--- config.mk ---
export PLATFORM = ihp-sg13g2
export DESIGN_NAME = regfile_mp_flat
export DESIGN_NICKNAME = d
export VERILOG_FILES = /design/src/rtl/regfile_mp_pkg.sv /design/src/rtl/regfile_mp_if.sv /design/src/rtl/regfile_mp_rdport.sv /design/src/rtl/regfile_mp.sv /design/src/flat_wrapper.sv
export SDC_FILE = /design/constraint.sdc
export NUM_CORES = 2
export LEC_CHECK = 0
export BUFFER_PORTS_ARGS = -buffer_cell sg13g2_buf_4
export CAP_MARGIN = 40
export CORE_MARGIN = 20
export CORE_UTILIZATION = 30
export DETAILED_ROUTE_END_ITERATION = 7
export PLACE_DENSITY = 0.48
export SLEW_MARGIN = 20
export SYNTH_ARGS = -nofsm -noshare
export SYNTH_HDL_FRONTEND = slang
export SYNTH_SLANG_ARGS = --single-unit
--- constraint.sdc ---
create_clock -name clk -period 2.3 [get_ports clk]
set_input_delay 0.46 -clock clk [delete_from_list [all_inputs] [get_ports clk]]
set_output_delay 0.46 -clock clk [all_outputs]
set_load 0.1 [all_outputs]
--- src/rtl/regfile_mp_pkg.sv ---
// -----------------------------------------------------------------------------
// regfile_mp_pkg
// Shared constants for the multi-port register file:
//   - FSM state encoding (ST_INIT clear phase, ST_RUN normal operation)
//   - default geometry (DEF_DATA_W, DEF_ADDR_W, DEF_NUM_RD)
//   - ZERO_WORD, the value the clear engine writes
//   - EN / DIS enable literals
//   - RST_ACTIVE, the reset level of this block (active-low)
// No ports.
// -----------------------------------------------------------------------------
package regfile_mp_pkg;

    localparam int DEF_DATA_W = 32;
    localparam int DEF_ADDR_W = 5;
    localparam int DEF_NUM_RD = 2;

    localparam logic [DEF_DATA_W-1:0] ZERO_WORD = '0;

    localparam logic EN  = 1'b1;
    localparam logic DIS = 1'b0;

    localparam logic RST_ACTIVE = 1'b0;

    typedef enum logic {
        ST_INIT = 1'b0,
        ST_RUN  = 1'b1
    } state_t;

endpackage

--- src/rtl/regfile_mp_if.sv ---
// -----------------------------------------------------------------------------
// regfile_mp_if
// Bus between decode/writeback (master) and the register file (slave).
//   ready       slave->master  clear sequence finished
//   we/waddr/wdata              two write ports, port p at [p*W +: W]
//   re/raddr                    NUM_RD read requests, packed per port
//   rdata/rbusy slave->master  read data and scoreboard busy flag per port
//   claim_en/claim_addr         mark a register as pending write
// -----------------------------------------------------------------------------
interface regfile_mp_if
    import regfile_mp_pkg::*;
#(
    parameter int DATA_W = DEF_DATA_W,
    parameter int ADDR_W = DEF_ADDR_W,
    parameter int NUM_RD = DEF_NUM_RD
);

    logic                       ready;
    logic [1:0]                 we;
    logic [2*ADDR_W-1:0]        waddr;
    logic [2*DATA_W-1:0]        wdata;
    logic [NUM_RD-1:0]          re;
    logic [NUM_RD*ADDR_W-1:0]   raddr;
    logic [NUM_RD*DATA_W-1:0]   rdata;
    logic [NUM_RD-1:0]          rbusy;
    logic                       claim_en;
    logic [ADDR_W-1:0]          claim_addr;

    modport master (
        input  ready, rdata, rbusy,
        output we, waddr, wdata, re, raddr, claim_en, claim_addr
    );

    modport slave (
        output ready, rdata, rbusy,
        input  we, waddr, wdata, re, raddr, claim_en, claim_addr
    );

endinterface

--- src/rtl/regfile_mp_rdport.sv ---
// -----------------------------------------------------------------------------
// regfile_rdport
// One combinational read port: zero gating, write forwarding and busy flag.
//   ready     in   register file is out of its clear phase
//   re        in   read enable
//   raddr     in   read address
//   wr_en     in   effective write enables (already gated by RUN and addr != 0)
//   waddr0/1  in   write addresses of port 0 / port 1
//   wdata0/1  in   write data of port 0 / port 1
//   reg_data  in   stored value at raddr
//   busy_bit  in   scoreboard bit at raddr (0 when the scoreboard is absent)
//   rdata     out  read result
//   rbusy     out  RAW hazard flag for this port
// -----------------------------------------------------------------------------
module regfile_rdport
    import regfile_mp_pkg::*;
#(
    parameter int DATA_W = DEF_DATA_W,
    parameter int ADDR_W = DEF_ADDR_W
) (
    input  logic              ready,
    input  logic              re,
    input  logic [ADDR_W-1:0] raddr,
    input  logic [1:0]        wr_en,
    input  logic [ADDR_W-1:0] waddr0,
    input  logic [ADDR_W-1:0] waddr1,
    input  logic [DATA_W-1:0] wdata0,
    input  logic [DATA_W-1:0] wdata1,
    input  logic [DATA_W-1:0] reg_data,
    input  logic              busy_bit,
    output logic [DATA_W-1:0] rdata,
    output logic              rbusy
);

    logic hit0;
    logic hit1;

    // Port 1 is checked first so it wins when both ports target raddr.
    // A forwarded value is current, so the busy flag is suppressed on a hit.
    always_comb begin
        hit0  = wr_en[0] && (waddr0 == raddr);
        hit1  = wr_en[1] && (waddr1 == raddr);
        rdata = DATA_W'(ZERO_WORD);
        rbusy = DIS;
        if (ready && re && (raddr != '0)) begin
            if (hit1) begin
                rdata = wdata1;
            end else if (hit0) begin
                rdata = wdata0;
            end else begin
                rdata = reg_data;
            end
            rbusy = busy_bit && !(hit0 || hit1);
        end
    end

endmodule

--- src/rtl/regfile_mp.sv ---
// -----------------------------------------------------------------------------
// regfile_mp
// Multi-port register file: two write ports, NUM_RD combinational read ports
// with write forwarding, a sequential clear engine run after every reset and
// an optional per-register busy scoreboard.
//   clk   in  clock, rising edge
//   rst   in  asynchronous reset, active-low
//   bus   regfile_mp_if.slave (ready, writes, reads, claims)
// Optional feature: define REGFILE_SCOREBOARD_EN to build the busy scoreboard;
// without it claims are ignored and rbusy is always 0.
// -----------------------------------------------------------------------------
module regfile_mp
    import regfile_mp_pkg::*;
#(
    parameter int DATA_W = DEF_DATA_W,
    parameter int ADDR_W = DEF_ADDR_W,
    parameter int NUM_RD = DEF_NUM_RD
) (
    input  logic         clk,
    input  logic         rst,
    regfile_mp_if.slave  bus
);

    localparam int DEPTH = 2**ADDR_W;
    localparam logic [ADDR_W-1:0] LAST_ADDR = ADDR_W'(DEPTH-1);

    state_t              state;
    state_t              state_next;
    logic [ADDR_W-1:0]   clr_cnt;
    logic                ready;
    logic [DATA_W-1:0]   regs [DEPTH];

    logic [ADDR_W-1:0]   waddr0;
    logic [ADDR_W-1:0]   waddr1;
    logic [DATA_W-1:0]   wdata0;
    logic [DATA_W-1:0]   wdata1;
    logic                wr0;
    logic                wr1;
    logic [NUM_RD*DATA_W-1:0] rdata_w;
    logic [NUM_RD-1:0]   rbusy_w;

    assign waddr0 = bus.waddr[0      +: ADDR_W];
    assign waddr1 = bus.waddr[ADDR_W +: ADDR_W];
    assign wdata0 = bus.wdata[0      +: DATA_W];
    assign wdata1 = bus.wdata[DATA_W +: DATA_W];

    // Writes only take effect in RUN and never to the hard-wired zero register.
    assign wr0 = ready && bus.we[0] && (waddr0 != '0);
    assign wr1 = ready && bus.we[1] && (waddr1 != '0);

    // State register plus clear counter; the counter only advances in INIT.
    always_ff @(posedge clk or negedge rst) begin
        if (!rst) begin
            state   <= ST_INIT;
            clr_cnt <= '0;
        end else begin
            state <= state_next;
            if (state == ST_INIT) begin
                clr_cnt <= clr_cnt + 1'b1;
            end
        end
    end

    // Leave INIT once the last register has been cleared.
    always_comb begin
        state_next = state;
        case (state)
            ST_INIT: if (clr_cnt == LAST_ADDR) state_next = ST_RUN;
            ST_RUN:  state_next = ST_RUN;
            default: state_next = ST_INIT;
        endcase
    end

    always_comb begin
        ready = (state == ST_RUN);
    end

    // Storage has no reset; the clear engine zeroes it, and in RUN port 1 is
    // written last so it wins a same-address collision.
    always_ff @(posedge clk) begin
        if (state == ST_INIT) begin
            regs[clr_cnt] <= DATA_W'(ZERO_WORD);
        end else begin
            if (wr0) regs[waddr0] <= wdata0;
            if (wr1) regs[waddr1] <= wdata1;
        end
    end

`ifdef REGFILE_SCOREBOARD_EN
    logic [DEPTH-1:0] busy;

    // Writes retire a pending register; a claim in the same cycle comes from a
    // younger instruction, so it is applied last and the bit stays set.
    always_ff @(posedge clk or negedge rst) begin
        if (!rst) begin
            busy <= '0;
        end else if (ready) begin
            if (wr0) busy[waddr0] <= DIS;
            if (wr1) busy[waddr1] <= DIS;
            if (bus.claim_en && (bus.claim_addr != '0)) begin
                busy[bus.claim_addr] <= EN;
            end
        end
    end
`else
    logic unused_claim;
    assign unused_claim = ^{bus.claim_en, bus.claim_addr};
`endif

    for (genvar r = 0; r < NUM_RD; r++) begin : g_rd
        logic [ADDR_W-1:0] ra;
        logic              busy_bit;

        assign ra = bus.raddr[r*ADDR_W +: ADDR_W];
`ifdef REGFILE_SCOREBOARD_EN
        assign busy_bit = busy[ra];
`else
        assign busy_bit = DIS;
`endif

        regfile_rdport #(
            .DATA_W (DATA_W),
            .ADDR_W (ADDR_W)
        ) u_rdport (
            .ready    (ready),
            .re       (bus.re[r]),
            .raddr    (ra),
            .wr_en    ({wr1, wr0}),
            .waddr0   (waddr0),
            .waddr1   (waddr1),
            .wdata0   (wdata0),
            .wdata1   (wdata1),
            .reg_data (regs[ra]),
            .busy_bit (busy_bit),
            .rdata    (rdata_w[r*DATA_W +: DATA_W]),
            .rbusy    (rbusy_w[r])
        );
    end

    assign bus.rdata = rdata_w;
    assign bus.rbusy = rbusy_w;
    assign bus.ready = ready;

endmodule

--- src/flat_wrapper.sv ---
// flat-port wrapper written by rule: the top's interface ports become plain ports
module regfile_mp_flat import regfile_mp_pkg::*;
#(
    parameter int DATA_W = DEF_DATA_W,
    parameter int ADDR_W = DEF_ADDR_W,
    parameter int NUM_RD = DEF_NUM_RD
)
  (clk, rst, bus_ready, bus_rdata, bus_rbusy, bus_we, bus_waddr, bus_wdata, bus_re, bus_raddr, bus_claim_en, bus_claim_addr);
  regfile_mp_if #(.DATA_W(DATA_W), .ADDR_W(ADDR_W), .NUM_RD(NUM_RD)) bus_i ();
  input  logic clk;
  input  logic rst;
  output wire logic [$bits(bus_i.ready)-1:0] bus_ready;
  output wire logic [$bits(bus_i.rdata)-1:0] bus_rdata;
  output wire logic [$bits(bus_i.rbusy)-1:0] bus_rbusy;
  input wire logic [$bits(bus_i.we)-1:0] bus_we;
  input wire logic [$bits(bus_i.waddr)-1:0] bus_waddr;
  input wire logic [$bits(bus_i.wdata)-1:0] bus_wdata;
  input wire logic [$bits(bus_i.re)-1:0] bus_re;
  input wire logic [$bits(bus_i.raddr)-1:0] bus_raddr;
  input wire logic [$bits(bus_i.claim_en)-1:0] bus_claim_en;
  input wire logic [$bits(bus_i.claim_addr)-1:0] bus_claim_addr;
  assign bus_ready = bus_i.ready;
  assign bus_rdata = bus_i.rdata;
  assign bus_rbusy = bus_i.rbusy;
  assign bus_i.we = bus_we;
  assign bus_i.waddr = bus_waddr;
  assign bus_i.wdata = bus_wdata;
  assign bus_i.re = bus_re;
  assign bus_i.raddr = bus_raddr;
  assign bus_i.claim_en = bus_claim_en;
  assign bus_i.claim_addr = bus_claim_addr;
  regfile_mp #(.DATA_W(DATA_W), .ADDR_W(ADDR_W), .NUM_RD(NUM_RD)) u_core (.clk(clk), .rst(rst), .bus(bus_i));
endmodule
--- ihp-sg13g2_excerpts/config.mk ---
# From ihp-sg13g2/config.mk (excerpt)
# A value set with ?= is a default, which the design's own settings replace.
export DONT_USE_CELLS += \
sg13g2_lgcp_1 \
sg13g2_sighold \
sg13g2_slgcp_1 \
sg13g2_dfrbp_2
export IO_PLACER_V ?= Metal2
export IO_PLACER_H ?= Metal3
export CORE_MARGIN ?= 17.5
export PLACE_DENSITY ?= 0.65
export MIN_ROUTING_LAYER    ?= Metal2
export MAX_ROUTING_LAYER    ?= Metal5
--- ihp-sg13g2_excerpts/tech.lef ---
# From ihp-sg13g2/lef/sg13g2_tech.lef (excerpt)
LAYER Metal1
  TYPE ROUTING ;
  DIRECTION HORIZONTAL ;
  PITCH 0.42 ;
  WIDTH 0.16 ;
END Metal1
LAYER Metal2
  TYPE ROUTING ;
  DIRECTION VERTICAL ;
  PITCH 0.48 ;
  WIDTH 0.20 ;
END Metal2
LAYER Metal3
  TYPE ROUTING ;
  DIRECTION HORIZONTAL ;
  PITCH 0.42 ;
  WIDTH 0.20 ;
END Metal3
LAYER Metal4
  TYPE ROUTING ;
  DIRECTION VERTICAL ;
  PITCH 0.48 ;
  WIDTH 0.20 ;
END Metal4
LAYER Metal5
  TYPE ROUTING ;
  DIRECTION HORIZONTAL ;
  PITCH 0.42 ;
  WIDTH 0.20 ;
END Metal5
# From ihp-sg13g2/lef/sg13g2_stdcell.lef (excerpt)
SITE CoreSite
  CLASS CORE ;
  SIZE 0.48 BY 3.78 ;
END CoreSite
--- ihp-sg13g2_excerpts/setRC.tcl ---
# From ihp-sg13g2/setRC.tcl (excerpt)
# Resistance in kohm and capacitance in pF, per um of wire. Final timing uses extracted values instead.
set_layer_rc -layer Metal2 -resistance 2.53519E-03 -capacitance 1.69121E-04
set_layer_rc -layer Metal3 -resistance 1.54329E-03 -capacitance 1.82832E-04
set_layer_rc -layer Metal4 -resistance 6.31424E-04 -capacitance 1.66454E-04
set_layer_rc -layer Metal5 -resistance 6.84051E-04 -capacitance 8.57431E-05
set_wire_rc -signal -resistance 2.07259E-03 -capacitance 1.73072E-04
set_wire_rc -clock -resistance 2.48603E-03 -capacitance 1.44812E-04
--- ihp-sg13g2_excerpts/cells.lib ---
/* Excerpt of the cell library that the flow read, with its values unchanged. Cells: for some kinds
   of gate, the type with the most instances after synthesis. Some cells of the worst setup path
   after synthesis are included. Delay tables are given for some arcs of that path. Of an arc's
   conditions, only those that set its delay on the path are kept. Further tables are examples, with
   their first few index points only. Everything else is left out. */
/* ihp-sg13g2/lib/sg13g2_stdcell_typ_1p20V_25C.lib */
library (sg13g2_stdcell_typ_1p20V_25C) {
  delay_model : table_lookup;
  capacitive_load_unit (1,pf);
  leakage_power_unit : "1pW";
  time_unit : "1ns";
  voltage_unit : "1V";
  input_threshold_pct_fall : 50;
  input_threshold_pct_rise : 50;
  nom_temperature : 25;
  nom_voltage : 1.2;
  output_threshold_pct_fall : 50;
  output_threshold_pct_rise : 50;
  slew_lower_threshold_pct_fall : 20;
  slew_lower_threshold_pct_rise : 20;
  slew_upper_threshold_pct_fall : 80;
  slew_upper_threshold_pct_rise : 80;
  operating_conditions (sg13g2_stdcell_typ_1p20V_25C) {
    process : 1;
    temperature : 25;
    voltage : 1.2;
  }
  lu_table_template (TIMING_DELAY_7x7ds1) {
    variable_1 : input_net_transition;
    variable_2 : total_output_net_capacitance;
  }
  power_lut_template (passive_POWER_7x1ds1) {
    variable_1 : input_transition_time;
  }
  cell (sg13g2_a221oi_1) {
    area : 14.5152;
    pin (Y) {
      direction : "output";
      function : "!((A1*A2)+(B1*B2)+C1)";
      timing () {
        related_pin : "A1";
        timing_sense : negative_unate;
        timing_type : combinational;
        when : "(A2 * B1 * !B2 * !C1)";
        cell_rise (TIMING_DELAY_7x7ds1) {
          index_1 ("0.0186, 0.0966, 0.174, 0.3294, 0.6408, 1.263, 2.5074");
          index_2 ("0.001, 0.0234, 0.039, 0.0648, 0.108, 0.18, 0.3");
          values ( \
            "0.10679, 0.30735, 0.444921, 0.671691, 1.05128, 1.68375, 2.7378", \
            "0.135137, 0.3378, 0.475713, 0.703604, 1.08316, 1.71695, 2.77014", \
            "0.154811, 0.360753, 0.498959, 0.72667, 1.1073, 1.73988, 2.79421", \
            "0.183059, 0.401952, 0.541986, 0.770378, 1.15091, 1.784, 2.83895", \
            "0.219355, 0.471195, 0.61993, 0.854234, 1.2376, 1.87153, 2.92674", \
            "0.256057, 0.574737, 0.74316, 0.998888, 1.39894, 2.04265, 3.09675", \
            "0.29415, 0.717137, 0.92849, 1.22462, 1.67253, 2.3567, 3.43885" \
          );
        }
      }
    }
    pin (A1) {
      direction : "input";
      capacitance : 0.00296655;
    }
    pin (A2) {
      direction : "input";
      capacitance : 0.00300247;
    }
    pin (B1) {
      direction : "input";
      capacitance : 0.00292453;
    }
    pin (B2) {
      direction : "input";
      capacitance : 0.00302059;
    }
    pin (C1) {
      direction : "input";
      capacitance : 0.0028559;
    }
  }
  cell (sg13g2_buf_4) {
    area : 14.5152;
    pin (X) {
      direction : "output";
      function : "A";
      timing () {
        related_pin : "A";
        timing_sense : positive_unate;
        timing_type : combinational;
        cell_rise (TIMING_DELAY_7x7ds1) {
          index_1 ("0.0186, 0.0966, 0.174, 0.3294, 0.6408, 1.263, 2.5074");
          index_2 ("0.001, 0.0936, 0.156, 0.2592, 0.432, 0.72, 1.2");
          values ( \
            "0.0708627, 0.146472, 0.190494, 0.262318, 0.382614, 0.582578, 0.915767", \
            "0.112562, 0.189354, 0.233147, 0.305124, 0.425221, 0.625319, 0.958699", \
            "0.142069, 0.221334, 0.264958, 0.336668, 0.456993, 0.657009, 0.989728", \
            "0.186016, 0.270647, 0.313167, 0.384914, 0.504516, 0.704125, 1.03711", \
            "0.250398, 0.343617, 0.387176, 0.458528, 0.576566, 0.774763, 1.10751", \
            "0.343592, 0.452729, 0.497676, 0.567669, 0.685707, 0.882699, 1.21466", \
            "0.476174, 0.609273, 0.659483, 0.731131, 0.84833, 1.04444, 1.3752" \
          );
        }
      }
    }
    pin (A) {
      direction : "input";
      capacitance : 0.00370215;
    }
  }
  cell (sg13g2_dfrbpq_1) {
    area : 48.9888;
    cell_leakage_power : 510.516;
    pin (Q) {
      direction : "output";
      function : "IQ";
    }
    pin (CLK) {
      direction : "input";
      capacitance : 0.00276968;
      internal_power () {
        rise_power (passive_POWER_7x1ds1) {
          index_1 ("0.0186, 0.0966, 0.174");
          values ( \
            "0.0110468, 0.0106605, 0.0106869" \
          );
        }
      }
    }
    pin (D) {
      direction : "input";
      capacitance : 0.00141962;
    }
    pin (RESET_B) {
      direction : "input";
      capacitance : 0.00508666;
    }
    ff (IQ,IQN) {
      clear : "RESET_B'";
      clocked_on : "CLK";
      next_state : "D";
    }
  }
  cell (sg13g2_mux2_1) {
    area : 18.144;
    cell_leakage_power : 246.339;
    pin (X) {
      direction : "output";
      function : "(!S*A0)+(S*A1)";
    }
    pin (A0) {
      direction : "input";
      capacitance : 0.00278055;
    }
    pin (A1) {
      direction : "input";
      capacitance : 0.00288461;
    }
    pin (S) {
      direction : "input";
      capacitance : 0.00505031;
    }
  }
  cell (sg13g2_nand2_1) {
    area : 7.2576;
    cell_leakage_power : 81.2456;
    pin (Y) {
      direction : "output";
      function : "!(A*B)";
    }
    pin (A) {
      direction : "input";
      capacitance : 0.00288593;
    }
    pin (B) {
      direction : "input";
      capacitance : 0.00297812;
    }
  }
  cell (sg13g2_o21ai_1) {
    area : 9.072;
    cell_leakage_power : 126.64;
    pin (Y) {
      direction : "output";
      function : "!((A1+A2)*B1)";
    }
    pin (A1) {
      direction : "input";
      capacitance : 0.00337155;
    }
    pin (A2) {
      direction : "input";
      capacitance : 0.0033406;
    }
    pin (B1) {
      direction : "input";
      capacitance : 0.00320963;
    }
  }
}
The excerpt's cells in the synthesized netlist --
Instances and area:
- mux2_1 | number 1340, area of all instances 24313.0 um^2
- dfrbpq_1 | number 1030, area of all instances 50458.5 um^2
- nand2_1 | number 845, area of all instances 6132.7 um^2
- o21ai_1 | number 834, area of all instances 7566.0 um^2
- buf_4 | number 235, area of all instances 3411.1 um^2
- a221oi_1 | number 60, area of all instances 870.9 um^2
- types not in the excerpt (35) | number 2203, area of all instances 35703.8 um^2
- total | number 6547, area of all instances 128456.0 um^2

Cell delays on the worst setup path before layout --
Ideal clock, no wire load.
Start of the path: path type reg2out, launch clock arrival 0.0000 ns
Arcs:
- dfrbpq_1 | arc CLK->Q, transitions rise->rise, slew at the input 0.0000 ns, output load 0.1173 pF, cell delay 0.4730 ns, arrival at the output 0.4730 ns
- buf_16 | arc A->X, transitions rise->rise, slew at the input 0.4798 ns, output load 0.0265 pF, cell delay 0.1830 ns, arrival at the output 0.6560 ns
- nand2_2 | arc A->Y, transitions rise->fall, slew at the input 0.0412 ns, output load 0.0168 pF, cell delay 0.0705 ns, arrival at the output 0.7266 ns
- buf_16 | arc A->X, transitions fall->fall, slew at the input 0.0643 ns, output load 0.0314 pF, cell delay 0.0903 ns, arrival at the output 0.8169 ns
- a21oi_1 | arc B1->Y, transitions fall->rise, slew at the input 0.0234 ns, output load 0.0039 pF, cell delay 0.0630 ns, arrival at the output 0.8799 ns
- buf_4 | arc A->X, transitions rise->rise, slew at the input 0.0597 ns, output load 0.0164 pF, cell delay 0.1055 ns, arrival at the output 0.9855 ns
- nand4_1 | arc A->Y, transitions rise->fall, slew at the input 0.0354 ns, output load 0.0036 pF, cell delay 0.0833 ns, arrival at the output 1.0688 ns
- buf_4 | arc A->X, transitions fall->fall, slew at the input 0.0832 ns, output load 0.0170 pF, cell delay 0.1047 ns, arrival at the output 1.1734 ns
- nand2_1 | arc B->Y, transitions fall->rise, slew at the input 0.0301 ns, output load 0.0027 pF, cell delay 0.0352 ns, arrival at the output 1.2086 ns
- buf_2 | arc A->X, transitions rise->rise, slew at the input 0.0266 ns, output load 0.0116 pF, cell delay 0.0761 ns, arrival at the output 1.2847 ns
- buf_4 | arc A->X, transitions rise->rise, slew at the input 0.0358 ns, output load 0.0290 pF, cell delay 0.1030 ns, arrival at the output 1.3878 ns
- inv_1 | arc A->Y, transitions rise->fall, slew at the input 0.0463 ns, output load 0.0030 pF, cell delay 0.0324 ns, arrival at the output 1.4202 ns
- a221oi_1 | arc A1->Y, transitions fall->rise, slew at the input 0.0213 ns, output load 0.1000 pF, cell delay 0.9821 ns, arrival at the output 2.4022 ns
At the end point: arrival 2.4022 ns, data required time 1.8400 ns, slack -0.5622 ns

==> reports/summary.txt <==
======================================================================================
Run status                                                                finished with violations
Violated checks                                                           fanout limit, setup timing
Full die area                                                              0.482 sq mm
Number of sinks on the clock net                                                  1030
Final layout net count                                                            8758
Logic gate share of total power                                                  0.145
Global-route wire length before repair                                       585000 um
Ratio of final minimum period to clock period                                     1.15
Place WS                                                                       -744 ps
Fraction of power spent switching nets                                           0.204
Hold Slack                                                                      238 ps
CP Capture Type                                                             output pin
Gate count after technology mapping                                               6547
FILL cells                                                                       26000
Setup repair after global routing missed its margin                                yes
Post-Layout Cell Count                                                            8669
Switching power                                                                10.8 mW
Final setup violating endpoints                                                     64
Maximum capacitance violations                                                       0
Post-placement cell area                                                   0.147 sq mm
IR drop worst, VDD                                                             12.5 mV
Avg Cell Area, Syn                                                          19.6 sq um
Power density of the placed cells                                          330 mW/mm^2
Vias after detailed routing                                                      60200
Number of CTS-inserted buffers                                                     178
Total leakage power                                                           17800 nW
Total instance count after detailed placement                                     8384
Synth top area cells                                                      sg13g2_dfrbpq_1, sg13g2_mux2_1, sg13g2_mux4_1
Post-Syn Area                                                              0.128 sq mm
Area of the multi-input gates                                             0.0656 sq mm
Transition at the pin with the smallest max-transition slack                    479 ps
Slowest cell on crit path                                                 sg13g2_a221oi_1
Cell type contributing the most total cell area after synthesis           sg13g2_dfrbpq_1
Internal power                                                                 41.9 mW
CP dominant cell by count                                                 sg13g2_buf_4
Hold Vio Cnt, Final                                                                  0
TAP cells                                                                            0
WP data arrival                                                                2190 ps
Synth-to-Final Area Change                                                       24.2%
Total Neg Setup Slack                                                        -10650 ps
Vias per inst                                                                     6.95
Warnings from Yosys                                                                  1
Startpoint Class                                                          primary input
Yosys reg bits                                                                    1030
Peak per-stage delay on the critical path                                       390 ps
Antenna Nets Post-Route                                                              0
Total iterations of the first detailed-routing run                                   5
Worst path cell trace                                                     buf_4 > buf_8 > buf_4 > nor2b_1 > buf_4 > buf_1 > nand3b_1 > o21ai_1 > nor4_2 > a221oi_1 > buf_2 > nor2b_2 > buf_8
Post-route core utilization                                                      0.375
Register area                                                             0.0505 sq mm
Clock Tree Buf Depth                                                                 4
Data required time at the worst endpoint                                       1840 ps
Yosys top cell area share                                                        0.393
Final Skew                                                                     15.4 ps
Number of max-fanout violations in the final report                                  3
Global-route total usage across every layer                                      0.113
GPL Wtd Cong                                                                     0.496
Standard-cell rows                                                                 172
Total of buffers placed on input and output ports                                  154
Die width                                                                       694 um
Routed wire length per instance                                                50.5 um
CTS hold repair buffers                                                              0
Total global routing overflow                                                        0
Initial antenna violation count                                                     10
Vias in the first global route                                                   58200
Sequential-to-total area share from yosys stat                                   0.393
CTS tree                                                                         built
HPWL after DPL                                                               349000 um
Clock insertion delay at the later pin of the skew report                       450 ps
Library cells used by synthesis                                                     41
Die outline height                                                              694 um
Worst R2R Setup Slack                                                           150 ps
Biggest fanout along the worst timing path                                           8
Relative contribution of sequential cells to total power                         0.521
Maximum number of pins on one net before global-route repair                        17
Post-route design area                                                     0.160 sq mm
Clock slew at the register clock pins of the worst setup and hold paths          30 ps
Starting utilization of the core area                                            0.302
CTS H-tree depth                                                                     5
Critical Setup Path Class                                                    in -> out
Clock share of power                                                             0.334
Ratio of cells with drive above 1 in the final layout                            0.173
Highest achievable clock rate                                                  377 MHz
Floorplan core area                                                        0.425 sq mm
Launch point of the worst reg-to-reg path                                 u_core.bus.ready
Minimum clock period                                                           2650 ps
Sum of routed wire length over all layers                                    438000 um
Normalized max-slew margin                                                       0.809
Power after layout                                                             52.7 mW
Total I/O pin count                                                                163
Setup WS post-layout                                                           -351 ps
Class of the most critical hold timing path                                in -> async
Reg2reg path depth                                                                  13
Endpoint of the worst register-to-register path                           u_core.regs[25][2]
Root Buffer Master                                                        sg13g2_buf_16
Drt initial violations                                                            4633
Number of pins exceeding their max-slew limit in the final report                    0
DR DRC count                                                                         0
======================================================================================
## cells by family after synthesis
kind of cell / Yosys count / synth area share
multiplexers: 1763 / 0.314
AND/OR/NAND/NOR: 1427 / 0.0881
AO/OA/AOI/OAI: 1331 / 0.0994
flip-flops: 1030 / 0.393
buffers and inverters: 971 / 0.103
XOR/XNOR: 23 / 0.00260
other: 2 / 0.000113
## final cells by class
cell class              count  area share
repair buffers           1870       0.175
diodes                      7    0.000239
clock inverters             1   0.0000455
tie cells                1026      0.0467
flip-flops and latches   1030       0.316
inverters                  12    0.000466
multi-input cells        4544       0.411
clock buffers             179      0.0509
## state kept, by name, indices dropped and copies added (netlist names)
register	flops
u_core.bus.ready	1
u_core.clr_cnt	5
u_core.regs	1024
## worst max-delay path by stage
stage	to	slack (ps)	depth (start not counted)	startpoint
finish	bus_rdata[46]	-350	13	bus_raddr[9]
global route	bus_rdata[45]	-530	11	u_core.bus.ready
CTS	bus_rdata[46]	-420	11	u_core.bus.ready
detailed placement	bus_rdata[45]	-740	14	bus_raddr[6]
global placement	bus_rdata[46]	-620	13	bus_raddr[7]
floorplan	bus_rdata[27]	-400	12	bus_waddr[4]
## cells in the mapped netlist
master and n:
sg13g2_nor2b_1 59, sg13g2_nand4_1 70, sg13g2_a21oi_1 241, sg13g2_dfrbpq_1 1030
sg13g2_nor3_2 3, sg13g2_inv_2 1, sg13g2_dlygate4sd2_1 18, sg13g2_or3_1 3
sg13g2_mux2_1 1340, sg13g2_and2_1 48, sg13g2_a22oi_1 190, sg13g2_buf_1 216
sg13g2_nor2_1 183, sg13g2_nand2b_1 79, sg13g2_xor2_1 6, sg13g2_mux4_1 420
sg13g2_inv_1 11, sg13g2_and4_1 2, sg13g2_a21o_1 3, sg13g2_or2_1 10
sg13g2_nor2_2 2, sg13g2_mux2_2 3, sg13g2_o21ai_1 834, sg13g2_nand3b_1 3
sg13g2_buf_16 45, sg13g2_a221oi_1 60, sg13g2_nand3_1 52, sg13g2_xnor2_1 17
sg13g2_buf_2 321, sg13g2_a21o_2 1, sg13g2_nand2_2 4, sg13g2_tiehi 1
sg13g2_a21oi_2 2, sg13g2_and3_1 4, sg13g2_buf_4 235, sg13g2_nand2_1 845
sg13g2_nor4_1 4, sg13g2_buf_8 124, sg13g2_nor3_1 51, sg13g2_or4_1 5
sg13g2_tielo 1
## per-layer routing
metal,part of all wire,GRT usage,wire [um],vias to the layer above
Metal1,-,-,-,28200
Metal5,0.0018,0.000409,794,-
Metal3,0.44,0.180,191000,2378
Metal2,0.51,0.274,221000,29600
Metal4,0.057,0.00641,24800,48
## power by group through the flow
| stage | clock [mW] | sequential, mW | combinational [mW] |
|---|---|---|---|
| after floorplan | 0 | 27.2 | 5.12 |
| after global placement | 0 | 27.6 | 7.18 |
| after detailed placement | 0 | 27.6 | 7.22 |
| after CTS | 17.6 | 27.4 | 7.53 |
| after global routing | 18.3 | 27.6 | 8.10 |
| final | 17.6 | 27.5 | 7.65 |
## repair_timing
item	in CTS	in global routing
pin swaps	88	74
setup buffers	79	57
gates resized for setup	317	128
endpoints found under the setup margin	64	567
## cells in the final DEF (no fill, tap or decap), drive strengths merged, types with 6 or more instances in the layout
cell type,netlist,final
mux4,420,420
buf,941,2049
xnor2,17,17
a22oi,190,190
nand4,70,70
inv,12,13
and2,48,48
nand2b,79,79
a221oi,60,60
xor2,6,6
dfrbpq,1030,1030
nor2,185,185
nand3,52,52
nor3,54,54
mux2,1343,1343
antennanp,0,7
a21oi,243,243
nand2,849,849
o21ai,834,834
or2,10,10
tiehi,1,1024
nor2b,59,59
## worst max-delay path, delay by kind of cell
kind | cells | cell delay [ps]
compound gates | 2 | 470
buf+inv | 7 | 900
simple gates | 4 | 350
Note: power is estimated with default switching activity, not from simulation.
